==> src/rtl/qz_dec_pkg.sv <==
// qz_dec_pkg: shared widths and elaboration helpers for the VCO read-out
// CIC decimator (qz_cic_decimator and its comb stage).
package qz_dec_pkg;

    // Quantizer count width and nominal maximum count per clock.
    localparam int QZ_W   = 3;
    localparam int QZ_MAX = 5;

    // Accumulator/output width that holds QZ_MAX*r^2 without wrap.
    function automatic int cic_out_w(input int r);
        return 3 + 2 * $clog2(r);
    endfunction

    // DC gain of the sinc2 decimator applied to the idle count (offset*r^2).
    function automatic longint offset_gain(input int offset, input int r);
        return longint'(offset) * longint'(r) * longint'(r);
    endfunction

endpackage : qz_dec_pkg

==> src/rtl/qz_cic_comb.sv <==
// qz_cic_comb: one registered CIC comb (difference) stage.
// On i_load the output register takes i_data minus the previously loaded
// value (minus a constant BIAS), and the delayed copy takes i_data.
// All arithmetic is modulo 2^W.
module qz_cic_comb #(
    parameter int           W    = 8,
    parameter logic [W-1:0] BIAS = {W{1'b0}}
) (
    input  logic         clk,
    input  logic         rst_n,
    input  logic         i_load,
    input  logic [W-1:0] i_data,
    output logic [W-1:0] o_data
);

    logic [W-1:0] r_dly;
    logic [W-1:0] r_diff;

    // Difference register and delayed copy, both updated only on the load strobe.
    always_ff @(posedge clk or negedge rst_n) begin
        if (!rst_n) begin
            r_dly  <= {W{1'b0}};
            r_diff <= {W{1'b0}};
        end else if (i_load) begin
            r_diff <= i_data - r_dly - BIAS;
            r_dly  <= i_data;
        end else begin
            r_dly  <= r_dly;
            r_diff <= r_diff;
        end
    end

    assign o_data = r_diff;

endmodule : qz_cic_comb

==> src/rtl/qz_cic_decimator.sv <==
// qz_cic_decimator: 2nd-order CIC (sinc2) decimator by R for the VCO
// quantizer count stream, with a 1-deep valid/ready output register and a
// sticky overrun flag.
// Optional feature macro: QZ_DEC_OFFSET_EN -- subtracts OFFSET*R^2 so the
// idle VCO count maps to 0 and out_data reads as two's complement.
module qz_cic_decimator
    import qz_dec_pkg::*;
#(
    parameter int R      = 16,
    parameter int OUT_W  = cic_out_w(R),
    parameter int OFFSET = 0
) (
    input  logic             clk,
    input  logic             rst_n,
    input  logic             en,
    input  logic [QZ_W-1:0]  in_qz,
    output logic [OUT_W-1:0] out_data,
    output logic             out_valid,
    input  logic             out_ready,
    output logic             ovr
);

    localparam int               CNT_W    = (R > 1) ? $clog2(R) : 1;
    localparam logic [CNT_W-1:0] CNT_LAST = CNT_W'(R - 1);

`ifdef QZ_DEC_OFFSET_EN
    localparam bit OFFSET_EN = 1'b1;
`else
    localparam bit OFFSET_EN = 1'b0;
`endif

    // Constant removed in the final comb so the idle count decodes to zero.
    localparam logic [OUT_W-1:0] OUT_BIAS =
        OFFSET_EN ? OUT_W'(offset_gain(OFFSET, R)) : {OUT_W{1'b0}};

    logic [OUT_W-1:0] r_int1;
    logic [OUT_W-1:0] r_int2;
    logic [CNT_W-1:0] r_dec_cnt;
    logic             r_pend;
    logic             r_out_valid;
    logic             r_ovr;
    logic             w_dec;
    logic [OUT_W-1:0] w_c1;
    logic [OUT_W-1:0] w_out;

    // Decimation edge: last enabled clock of each group of R.
    assign w_dec = en && (r_dec_cnt == CNT_LAST);

    // Two cascaded integrators; int2 accumulates the pre-update int1, wrap intended.
    always_ff @(posedge clk or negedge rst_n) begin
        if (!rst_n) begin
            r_int1 <= {OUT_W{1'b0}};
            r_int2 <= {OUT_W{1'b0}};
        end else if (en) begin
            r_int1 <= r_int1 + {{(OUT_W - QZ_W){1'b0}}, in_qz};
            r_int2 <= r_int2 + r_int1;
        end else begin
            r_int1 <= r_int1;
            r_int2 <= r_int2;
        end
    end

    // Decimation counter 0..R-1, advancing only on enabled clocks.
    always_ff @(posedge clk or negedge rst_n) begin
        if (!rst_n) begin
            r_dec_cnt <= {CNT_W{1'b0}};
        end else if (w_dec) begin
            r_dec_cnt <= {CNT_W{1'b0}};
        end else if (en) begin
            r_dec_cnt <= r_dec_cnt + {{(CNT_W - 1){1'b0}}, 1'b1};
        end else begin
            r_dec_cnt <= r_dec_cnt;
        end
    end

    // Pending strobe: the second comb fires one clock after each decimation edge.
    always_ff @(posedge clk or negedge rst_n) begin
        if (!rst_n) begin
            r_pend <= 1'b0;
        end else begin
            r_pend <= w_dec;
        end
    end

    // First comb: c1 = int2 - int2_d on the decimation edge.
    qz_cic_comb #(
        .W    (OUT_W),
        .BIAS ({OUT_W{1'b0}})
    ) u_comb1 (
        .clk    (clk),
        .rst_n  (rst_n),
        .i_load (w_dec),
        .i_data (r_int2),
        .o_data (w_c1)
    );

    // Second comb: its register is the output sample register.
    qz_cic_comb #(
        .W    (OUT_W),
        .BIAS (OUT_BIAS)
    ) u_comb2 (
        .clk    (clk),
        .rst_n  (rst_n),
        .i_load (r_pend),
        .i_data (w_c1),
        .o_data (w_out)
    );

    // Output handshake: new samples set valid, a stalled overwrite sets sticky ovr.
    always_ff @(posedge clk or negedge rst_n) begin
        if (!rst_n) begin
            r_out_valid <= 1'b0;
            r_ovr       <= 1'b0;
        end else if (r_pend) begin
            r_out_valid <= 1'b1;
            if (r_out_valid && !out_ready) begin
                r_ovr <= 1'b1;
            end else begin
                r_ovr <= r_ovr;
            end
        end else if (r_out_valid && out_ready) begin
            r_out_valid <= 1'b0;
            r_ovr       <= r_ovr;
        end else begin
            r_out_valid <= r_out_valid;
            r_ovr       <= r_ovr;
        end
    end

    assign out_data  = w_out;
    assign out_valid = r_out_valid;
    assign ovr       = r_ovr;

endmodule : qz_cic_decimator

==> config.mk <==
export PLATFORM = asap7
export DESIGN_NAME = qz_cic_decimator
export DESIGN_NICKNAME = d
export VERILOG_FILES = /design/src/rtl/qz_dec_pkg.sv /design/src/rtl/qz_cic_comb.sv /design/src/rtl/qz_cic_decimator.sv
export SDC_FILE = /design/constraint.sdc
export NUM_CORES = 1
export LEC_CHECK = 0
export ABC_AREA = 1
export BUFFER_PORTS_ARGS = -buffer_cell BUFx2_ASAP7_75t_R
export CORE_MARGIN = 1.5
export CORE_UTILIZATION = 50
export CORNER = WC
export DETAILED_ROUTE_END_ITERATION = 16
export PLACE_DENSITY = 0.81
export SLEW_MARGIN = 5
export SYNTH_ARGS = -nofsm -noshare
export SYNTH_HDL_FRONTEND = slang
export SYNTH_SLANG_ARGS = --single-unit
==> constraint.sdc <==
# times in ps, capacitances in fF
create_clock -name clk -period 480 [get_ports clk]
set_clock_uncertainty 10 [all_clocks]
set_input_delay 72 -clock clk [delete_from_list [all_inputs] [get_ports clk]]
set_output_delay 72 -clock clk [all_outputs]
set_load 1 [all_outputs]
==> asap7_excerpts/config.mk <==
# Some lines of asap7/config.mk
# The design's config.mk overrides what is set with ?=.
export DONT_USE_CELLS          = *x1p*_ASAP7* *xp*_ASAP7*
export DONT_USE_CELLS          += SDF* ICG*
export IO_PLACER_H             ?= M4
export IO_PLACER_V             ?= M5
export MIN_ROUTING_LAYER       ?= M2
export MIN_CLK_ROUTING_LAYER   ?= M4
export MAX_ROUTING_LAYER       ?= M7
==> asap7_excerpts/tech.lef <==
# Some lines of asap7/lef/asap7_tech_1x_201209.lef
LAYER M2
  TYPE ROUTING ;
  DIRECTION HORIZONTAL ;
  WIDTH 0.018 ;
  PITCH 0.045 0.036 ;
END M2
LAYER M3
  TYPE ROUTING ;
  DIRECTION VERTICAL ;
  PITCH 0.036 ;
  WIDTH 0.018 ;
END M3
LAYER M4
  TYPE ROUTING ;
  DIRECTION HORIZONTAL ;
  PITCH 0.048 ;
  WIDTH 0.024 ;
END M4
LAYER M5
  TYPE ROUTING ;
  DIRECTION VERTICAL ;
  PITCH 0.048 ;
  WIDTH 0.024 ;
END M5
LAYER M6
  TYPE ROUTING ;
  DIRECTION HORIZONTAL ;
  PITCH 0.064 ;
  WIDTH 0.032 ;
END M6
LAYER M7
  TYPE ROUTING ;
  DIRECTION VERTICAL ;
  PITCH 0.064 ;
  WIDTH 0.032 ;
  TYPE ROUTING ;
  DIRECTION VERTICAL ;
END M7
# Some lines of asap7/lef/asap7sc7p5t_28_R_1x_220121a.lef
SITE asap7sc7p5t
  CLASS CORE ;
  SIZE 0.054 BY 0.270 ;
END asap7sc7p5t
==> asap7_excerpts/setRC.tcl <==
# Some lines of asap7/setRC.tcl
# kohm/um and fF/um, for estimates until the routed wires are extracted.
set_layer_rc -layer M2 -resistance 4.62311E-02 -capacitance 1.84542E-01
set_layer_rc -layer M3 -resistance 3.63251E-02 -capacitance 1.53955E-01
set_layer_rc -layer M4 -resistance 2.03083E-02 -capacitance 1.89434E-01
set_layer_rc -layer M5 -resistance 1.93005E-02 -capacitance 1.71593E-01
set_layer_rc -layer M6 -resistance 1.18619E-02 -capacitance 1.76146E-01
set_layer_rc -layer M7 -resistance 1.25311E-02 -capacitance 1.47030E-01
set_wire_rc -signal -resistance 3.23151E-02 -capacitance 1.73323E-01
set_wire_rc -clock -resistance 5.13971E-02 -capacitance 1.44549E-01
==> asap7_excerpts/cells.lib <==
/* Parts of the Liberty data used for synthesis and timing (excerpt, values as in the source).
   Cells: for some kinds of gate, the type with the most instances after synthesis. Some cells of
   the worst setup path after synthesis are included. Some of that path's arcs have their delay
   table, with only the index points near the path's slews and loads. Where several tables fit an
   arc's edges, the slowest sets its delay; tables that set no delay on this path are left out. The
   other tables are samples, cut to their first index points. All files have the units and
   conditions of the first. Other cells, attributes and tables are omitted. */
/* asap7/lib/NLDM/asap7sc7p5t_INVBUF_RVT_SS_nldm_220122.lib.gz */
library (asap7sc7p5t_INVBUF_RVT_SS_nldm_211120) {
  delay_model : table_lookup;
  capacitive_load_unit (1,ff);
  leakage_power_unit : "1pW";
  time_unit : "1ps";
  voltage_unit : "1V";
  nom_temperature : 100;
  nom_voltage : 0.63;
  operating_conditions (PVT_0P63V_100C) {
    process : 1;
    temperature : 100;
    voltage : 0.63;
  }
  cell (INVx1_ASAP7_75t_R) {
    area : 0.04374;
    leakage_power () {
      value : 707.158;
    }
    pin (Y) {
      direction : output;
      function : "!A";
    }
    pin (A) {
      direction : input;
      capacitance : 0.578766;
      rise_capacitance : 0.578766;
      fall_capacitance : 0.578112;
    }
  }
}
/* asap7/lib/NLDM/asap7sc7p5t_SEQ_RVT_SS_nldm_220123.lib */
library (asap7sc7p5t_SEQ_RVT_SS_nldm_220123) {
  lu_table_template (delay_template_7x7) {
    variable_1 : input_net_transition;
    variable_2 : total_output_net_capacitance;
  }
  power_lut_template (passive_power_template_7x1) {
    variable_1 : input_transition_time;
  }
  cell (DFFASRHQNx1_ASAP7_75t_R) {
    area : 0.37908;
    leakage_power () {
      value : 4004.39;
    }
    pin (QN) {
      direction : output;
      function : "IQN";
      timing () {
        related_pin : "CLK";
        timing_sense : non_unate;
        timing_type : rising_edge;
        cell_rise (delay_template_7x7) {
          index_1 ("5, 10");
          index_2 ("1.44, 2.88");
          values ( \
            "83.5419, 97.0244", \
            "85.3986, 98.8772" \
          );
        }
      }
    }
    pin (CLK) {
      direction : input;
      capacitance : 0.433982;
      rise_capacitance : 0.433982;
      fall_capacitance : 0.433396;
      internal_power () {
        when : "(!D * !RESETN * !SETN * !QN)";
        rise_power (passive_power_template_7x1) {
          index_1 ("5, 10, 20");
          values ( \
            "0.212268, 0.210696, 0.208206" \
          );
        }
      }
    }
    pin (D) {
      direction : input;
      capacitance : 0.527811;
      rise_capacitance : 0.527811;
      fall_capacitance : 0.521693;
    }
    pin (RESETN) {
      direction : input;
      capacitance : 0.704025;
      rise_capacitance : 0.704025;
      fall_capacitance : 0.701066;
    }
    pin (SETN) {
      direction : input;
      capacitance : 1.02641;
      rise_capacitance : 1.02641;
      fall_capacitance : 1.0259;
    }
    ff (IQN,IQNN) {
      clear : "!SETN";
      clocked_on : "CLK";
      next_state : "!D";
      preset : "!RESETN";
    }
  }
}
/* asap7/lib/NLDM/asap7sc7p5t_SIMPLE_RVT_SS_nldm_211120.lib.gz */
library (asap7sc7p5t_SIMPLE_RVT_SS_nldm_211120) {
  lu_table_template (delay_template_7x7_x1) {
    variable_1 : input_net_transition;
    variable_2 : total_output_net_capacitance;
  }
  power_lut_template (power_template_7x7_x1) {
    variable_1 : input_transition_time;
    variable_2 : total_output_net_capacitance;
  }
  cell (AND2x2_ASAP7_75t_R) {
    area : 0.08748;
    pin (Y) {
      direction : output;
      function : "(A * B)";
      timing () {
        related_pin : "B";
        timing_sense : positive_unate;
        timing_type : combinational;
        cell_fall (delay_template_7x7_x1) {
          index_1 ("20, 40");
          index_2 ("1.44, 2.88, 5.76");
          values ( \
            "33.7086, 38.4094, 46.3877", \
            "40.9098, 45.5245, 53.4123" \
          );
        }
      }
    }
    pin (A) {
      direction : input;
      capacitance : 0.447496;
      rise_capacitance : 0.447496;
      fall_capacitance : 0.437154;
    }
    pin (B) {
      direction : input;
      capacitance : 0.490388;
      rise_capacitance : 0.489888;
      fall_capacitance : 0.490388;
    }
  }
  cell (FAx1_ASAP7_75t_R) {
    area : 0.20412;
    pin (CON) {
      direction : output;
      function : "(!A * !B) + (!A * !CI) + (!B * !CI)";
      timing () {
        related_pin : "CI";
        timing_sense : negative_unate;
        timing_type : combinational;
        when : "(!A * B)";
        cell_rise (delay_template_7x7_x1) {
          index_1 ("10, 20, 40, 80");
          index_2 ("0.72, 1.44, 2.88");
          values ( \
            "29.31, 38.8267, 57.3897", \
            "32.0129, 41.5366, 60.1928", \
            "38.159, 47.5405, 66.3862", \
            "48.9991, 60.1423, 78.7871" \
          );
        }
      }
    }
    pin (SN) {
      direction : output;
      function : "(A * B * !CI) + (A * !B * CI) + (!A * B * CI) + (!A * !B * !CI)";
    }
    pin (A) {
      direction : input;
      capacitance : 1.68142;
      rise_capacitance : 1.68142;
      fall_capacitance : 1.67812;
    }
    pin (B) {
      direction : input;
      capacitance : 1.83977;
      rise_capacitance : 1.83875;
      fall_capacitance : 1.83977;
    }
    pin (CI) {
      direction : input;
      capacitance : 1.3961;
      rise_capacitance : 1.3915;
      fall_capacitance : 1.3961;
    }
  }
  cell (NAND2x1_ASAP7_75t_R) {
    area : 0.08748;
    leakage_power () {
      value : 1019.9;
    }
    pin (Y) {
      direction : output;
      function : "(!A) + (!B)";
      timing () {
        related_pin : "B";
        timing_sense : negative_unate;
        timing_type : combinational;
        cell_rise (delay_template_7x7_x1) {
          index_1 ("20, 40, 80");
          index_2 ("1.44, 2.88, 5.76");
          values ( \
            "22.3197, 31.8669, 50.5575", \
            "29.3877, 39.2225, 57.8283", \
            "39.3122, 52.6255, 72.7843" \
          );
        }
      }
    }
    pin (A) {
      direction : input;
      capacitance : 0.924899;
      rise_capacitance : 0.924899;
      fall_capacitance : 0.89242;
    }
    pin (B) {
      direction : input;
      capacitance : 0.924444;
      rise_capacitance : 0.924352;
      fall_capacitance : 0.924444;
    }
  }
  cell (NOR2x1_ASAP7_75t_R) {
    area : 0.08748;
    leakage_power () {
      value : 1352.53;
    }
    pin (Y) {
      direction : output;
      function : "(!A * !B)";
      timing () {
        related_pin : "B";
        timing_sense : negative_unate;
        timing_type : combinational;
        cell_fall (delay_template_7x7_x1) {
          index_1 ("20, 40, 80, 160");
          index_2 ("0.72, 1.44, 2.88");
          values ( \
            "15.4593, 19.281, 26.4083", \
            "20.5977, 25.8017, 33.9297", \
            "27.8939, 35.2207, 46.3748", \
            "38.4387, 48.4326, 64.1508" \
          );
        }
      }
      internal_power () {
        related_pin : "B";
        rise_power (power_template_7x7_x1) {
          index_1 ("5, 10");
          index_2 ("0.72, 1.44, 2.88");
          values ( \
            "0.179063, 0.181669, 0.1831", \
            "0.174262, 0.177388, 0.180003" \
          );
        }
      }
    }
    pin (A) {
      direction : input;
      capacitance : 0.940205;
      rise_capacitance : 0.913092;
      fall_capacitance : 0.940205;
    }
    pin (B) {
      direction : input;
      capacitance : 0.955654;
      rise_capacitance : 0.955654;
      fall_capacitance : 0.953931;
    }
  }
  cell (XOR2x2_ASAP7_75t_R) {
    area : 0.16038;
    pin (Y) {
      direction : output;
      function : "(A * !B) + (!A * B)";
      timing () {
        related_pin : "A";
        timing_sense : positive_unate;
        timing_type : combinational;
        when : "!B";
        cell_rise (delay_template_7x7_x1) {
          index_1 ("20, 40");
          index_2 ("1.44, 2.88, 5.76");
          values ( \
            "36.2859, 42.2609, 52.5543", \
            "41.1079, 47.035, 57.3539" \
          );
        }
      }
    }
    pin (A) {
      direction : input;
      capacitance : 0.847255;
      rise_capacitance : 0.783507;
      fall_capacitance : 0.847255;
    }
    pin (B) {
      direction : input;
      capacitance : 0.901156;
      rise_capacitance : 0.901156;
      fall_capacitance : 0.893152;
    }
  }
}
=== Cells and area after synthesis, for the excerpt's cell types ===
{| class="wikitable"
|+ Cells by type
! library cell !! count !! area of all instances (um2)
|-
| NOR2x1 || 79 || 6.911
|-
| INVx1 || 79 || 3.455
|-
| DFFASRHQNx1 || 73 || 27.673
|-
| NAND2x1 || 47 || 4.112
|-
| XOR2x2 || 44 || 7.057
|-
| FAx1 || 5 || 1.021
|-
| AND2x2 || 5 || 0.437
|-
| other types (25) || 171 || 19.435
|-
| all cells || 503 || 70.101
|}

=== Worst setup path after synthesis, arc by arc ===
Ideal clock, no wire load.

* Kind: reg2reg
* Launch clock arrival: 0.0 ps

{| class="wikitable"
|+ Arc by arc
! library cell !! pins !! edge in and out !! input transition (ps) !! fanout !! output load (fF) !! arc delay (ps) !! arrival at the output (ps)
|-
| DFFASRHQNx1 || CLK -> QN || rise -> rise || 0.0 || 3 || 2.44 || 91.0 || 91.0
|-
| INVx1 || A -> Y || rise -> fall || 55.8 || 2 || 1.41 || 26.8 || 117.8
|-
| AND2x2 || B -> Y || fall -> fall || 27.9 || 1 || 1.40 || 36.4 || 154.2
|-
| FAx1 || CI -> CON || fall -> rise || 15.3 || 1 || 0.58 || 28.9 || 183.0
|-
| INVx1 || A -> Y || rise -> fall || 57.9 || 1 || 1.40 || 27.0 || 210.1
|-
| FAx1 || CI -> CON || fall -> rise || 28.2 || 2 || 1.65 || 46.8 || 256.8
|-
| NOR3x1 || C -> Y || rise -> fall || 80.2 || 3 || 2.71 || 53.5 || 310.3
|-
| NAND2x1 || B -> Y || fall -> rise || 54.6 || 4 || 2.84 || 43.8 || 354.2
|-
| NOR2x1 || B -> Y || rise -> fall || 54.2 || 2 || 1.77 || 31.3 || 385.4
|-
| NAND2x1 || B -> Y || fall -> rise || 31.3 || 2 || 1.66 || 27.8 || 413.2
|-
| XOR2x2 || A -> Y || rise -> rise || 37.7 || 1 || 0.53 || 36.8 || 450.0
|}

* Arrival: 450.0 ps
* Required time: 435.3 ps
* Path slack: -14.7 ps

==> key figures <==
Run status
  – Failing checks: setup timing
  – Status: finished with violations

Finish
  – Reg area: 27.7 um2
  – # fillers: 700
  – Antenna diodes: 0
  – Final instance area: 78.4 um2
  – Final Instance Count excl. Fillers: 696
  – Post-route core utilization: 0.571
  – Layout cell share with drive strength beyond 1: 0.246
  – Post-layout nets: 619
  – Area added between synthesis and finish: 11.9%
  – Footprint of the multi-input gates: 37.1 um2

Setup path
  – Setup crit end kind: register
  – CP cell instances: INVx1 -> AND2x2 -> FAx1 -> INVx1 -> FAx1 -> NOR3x1 -> NAND2x1 -> NOR2x1 -> NAND2x1 -> XOR2x2
  – Kind of critical path: register to register
  – Crit-path slowest cell: DFFASRHQNx1
  – Worst path max stage delay: 90 ps
  – Startpoint types: register
  – Worst Path Max Fanout: 4
  – CP required: 535 ps
  – Critical path data arrival time: 536 ps

Route
  – Vias per std cell: 5.76
  – Wl on M2: 367 um
  – Avg WL per Cell: 1.37 um
  – Drt pass-1 iters: 3
  – DRC: 0
  – WL final: 951 um
  – DR iter-0 viols: 36
  – Routed via count: 4011
  – WL M3: 519 um
  – M4 WL: 46 um
  – Final ANT Viol Nets: 0

Synthesis
  – Post-synthesis cell count: 503
  – Dominant cells by area after synthesis: DFFASRHQNx1, XOR2x2, NOR2x1
  – FFs w/ async S/R, synth: 1.00
  – Synth top area share: 0.395
  – Seq cells post-synth: 73
  – Cell Area, Synth: 70.1 um2
  – Seq/Total Area, Yosys: 0.395
  – Post-Syn Area per Cell: 0.139 um2
  – Top post-synthesis cells by count: INVx1, NOR2x1, DFFASRHQNx1
  – Top_reg_cell synth: DFFASRHQNx1
  – Post-synthesis cell type count: 32
  – Yosys warns: 1
  – Synth area leader: DFFASRHQNx1

GRT
  – Largest net degree at the start of global routing: 38
  – GRT busiest layer: M3
  – GRT M3 Usage: 0.125
  – First-pass GRT wire length: 1730 um
  – Vias in the first global route: 4023
  – All-Layer GR Usage: 0.0576
  – M2 Usage GRT: 0.121
  – M4 GRT Util: 0.0163
  – Grt ovf: 0

Placement
  – IO buf count: 19
  – Pre-CTS WS: -1.41 ps
  – Placed cell areas: 76.5 um2
  – Placed insts: 677
  – Post-detail-place hpwl: 744 um
  – Routability Congestion: 0.523

STA
  – Final period utilization: 1.00
  – Max Slew Vio Count: 0
  – Relative slew margins: 0.371
  – Fin. Hold Viols: 0
  – FMAX: 2080 MHz
  – Least-Margin Pin Slew: 201 ps
  – Fin crit period: 481 ps
  – Final Setup Violations: 1
  – Hold_ws: 4.73 ps
  – Setup_tns: -1.40 ps
  – Final worst slack: -1.40 ps
  – RSZ-0062 raised after global routing: yes

Clock tree
  – Post_cts resized: 0
  – Clock latency reported for the late side of the worst-skew pair: 93 ps
  – Clock-pin slew on the worst setup and hold paths: 33 ps
  – CTS Root Cell: BUFx4
  – CTS Sinks: 73
  – CTS tree: done
  – CTS max path bufs: 2
  – TritonCTS buffer count: 9
  – H-tree depth: 3

Die
  – Starting Density: 0.511
  – Placeable Area: 137 um2
  – Std-Cell Rows: 43
  – Die Wd: 14.8 um
  – Die Area: 220 um2
  – I/O Pins: 20
  – Die Ht: 14.8 um

Pwr
  – Power Dens Cells: 14700 nW/um2
  – Static Leak: 659 nW
  – Peak supply drop: 4.77 mV
  – Power consumption: 1.15 mW

Min path
  – Tightest Hold Check Type: input port to register

Job
  – Maxcap violations: 0
[cell families (layout without fill, tap and decap cells)]
| logic type | after synthesis | in the layout | synth area share |
|---|---|---|---|
| AOI/OAI and AO/OA | 110 | 110 | 0.166 |
| and+or+nand+nor | 143 | 143 | 0.185 |
| xor gates and xnor gates | 64 | 64 | 0.147 |
| other | 1 | 73 | 0.000624 |
| adders and majority gates | 14 | 14 | 0.0314 |
| buffers and inverters | 98 | 133 | 0.0759 |
| DFF | 73 | 73 | 0.395 |
[power by group]
part | total (mW) | leakage, nW | switching (mW) | internal (mW)
combinational | 0.741 | 460 | 0.350 | 0.390
sequential | 0.322 | 173 | 0.0820 | 0.240
clock | 0.0883 | 25.8 | 0.0466 | 0.0417
[layer usage]
metal	part of all wire	vias to the layer above
M1	-	1667
M2	0.39	2228
M3	0.55	102
M4	0.048	14
M5	0.018	0
M6	0	0
M7	0	-
[critical path: cells and delay by family, from the launching register on]
kind / cells / cell delay (ps)
and+or+nand+nor: 5 / 181
xor gates and xnor gates: 1 / 38
adders and majority gates: 2 / 84
DFF: 1 / 90
buffers and inverters: 2 / 49
[sequential cells by signal (all words and copies together), names as in the netlist]
| name | count |
|---|---|
| ovr | 1 |
| r_pend | 1 |
| u_comb2.o_data | 11 |
| r_int1 | 11 |
| u_comb2.r_dly | 11 |
| u_comb1.o_data | 11 |
| r_int2 | 11 |
| out_valid | 1 |
| u_comb1.r_dly | 11 |
| r_dec_cnt | 4 |
[final timing paths]
kind	endpoint	slack, ps	startpoint	depth (start not counted)
setup / recovery	r_int1[7]$_DFFE_PN0P_	-1	r_int1[0]$_DFFE_PN0P_	10
hold / removal	out_valid$_DFFE_PN0P_	5	out_ready	3
setup reg to reg	r_int1[7]$_DFFE_PN0P_	-1	r_int1[0]$_DFFE_PN0P_	10
hold reg to reg	out_valid$_DFFE_PN0P_	81	out_valid$_DFFE_PN0P_	1
max in group asynchronous	r_int1[8]$_DFFE_PN0P_	307	rst_n	3
min in group asynchronous	u_comb2.o_data[8]$_DFFE_PN0P_	14	rst_n	2
[layout make-up]
| cell class | count | share of cell area |
|---|---|---|
| clock buffers | 12 | 0.0175 |
| clock inverters | 2 | 0.00204 |
| inverters | 82 | 0.0465 |
| multi-input cells | 331 | 0.472 |
| flip-flops and latches | 73 | 0.353 |
| well taps | 86 | 0.0320 |
| tie cells | 73 | 0.0407 |
| repair buffers | 37 | 0.0361 |
[cells in the final DEF (no fill, tap or decap), types with 5 or more instances in the layout]
cell / Yosys / routed
INVx1: 79 / 79
AOI21x1: 17 / 17
TIEHIx1: 1 / 73
BUFx4: 0 / 9
AO21x2: 8 / 8
DFFASRHQNx1: 73 / 73
NOR2x1: 79 / 79
AND2x2: 5 / 5
MAJx2: 9 / 9
NAND2x1: 47 / 47
BUFx2: 7 / 35
AO21x1: 37 / 37
OA21x2: 7 / 7
XOR2x2: 44 / 44
OAI21x1: 37 / 37
FAx1: 5 / 5
XNOR2x2: 19 / 19
[repair_timing]
| item | 4_1_cts | 5_1_grt |
|---|---|---|
| hold buffers | 2 | 0 |
| pin swaps | 1 | 4 |
| setup endpoints to repair | 1 | 5 |
| setup buffers | 1 | 2 |
| endpoints found under the hold margin | 37 | 0 |
No activity file was read; power rests on OpenSTA's default activity.
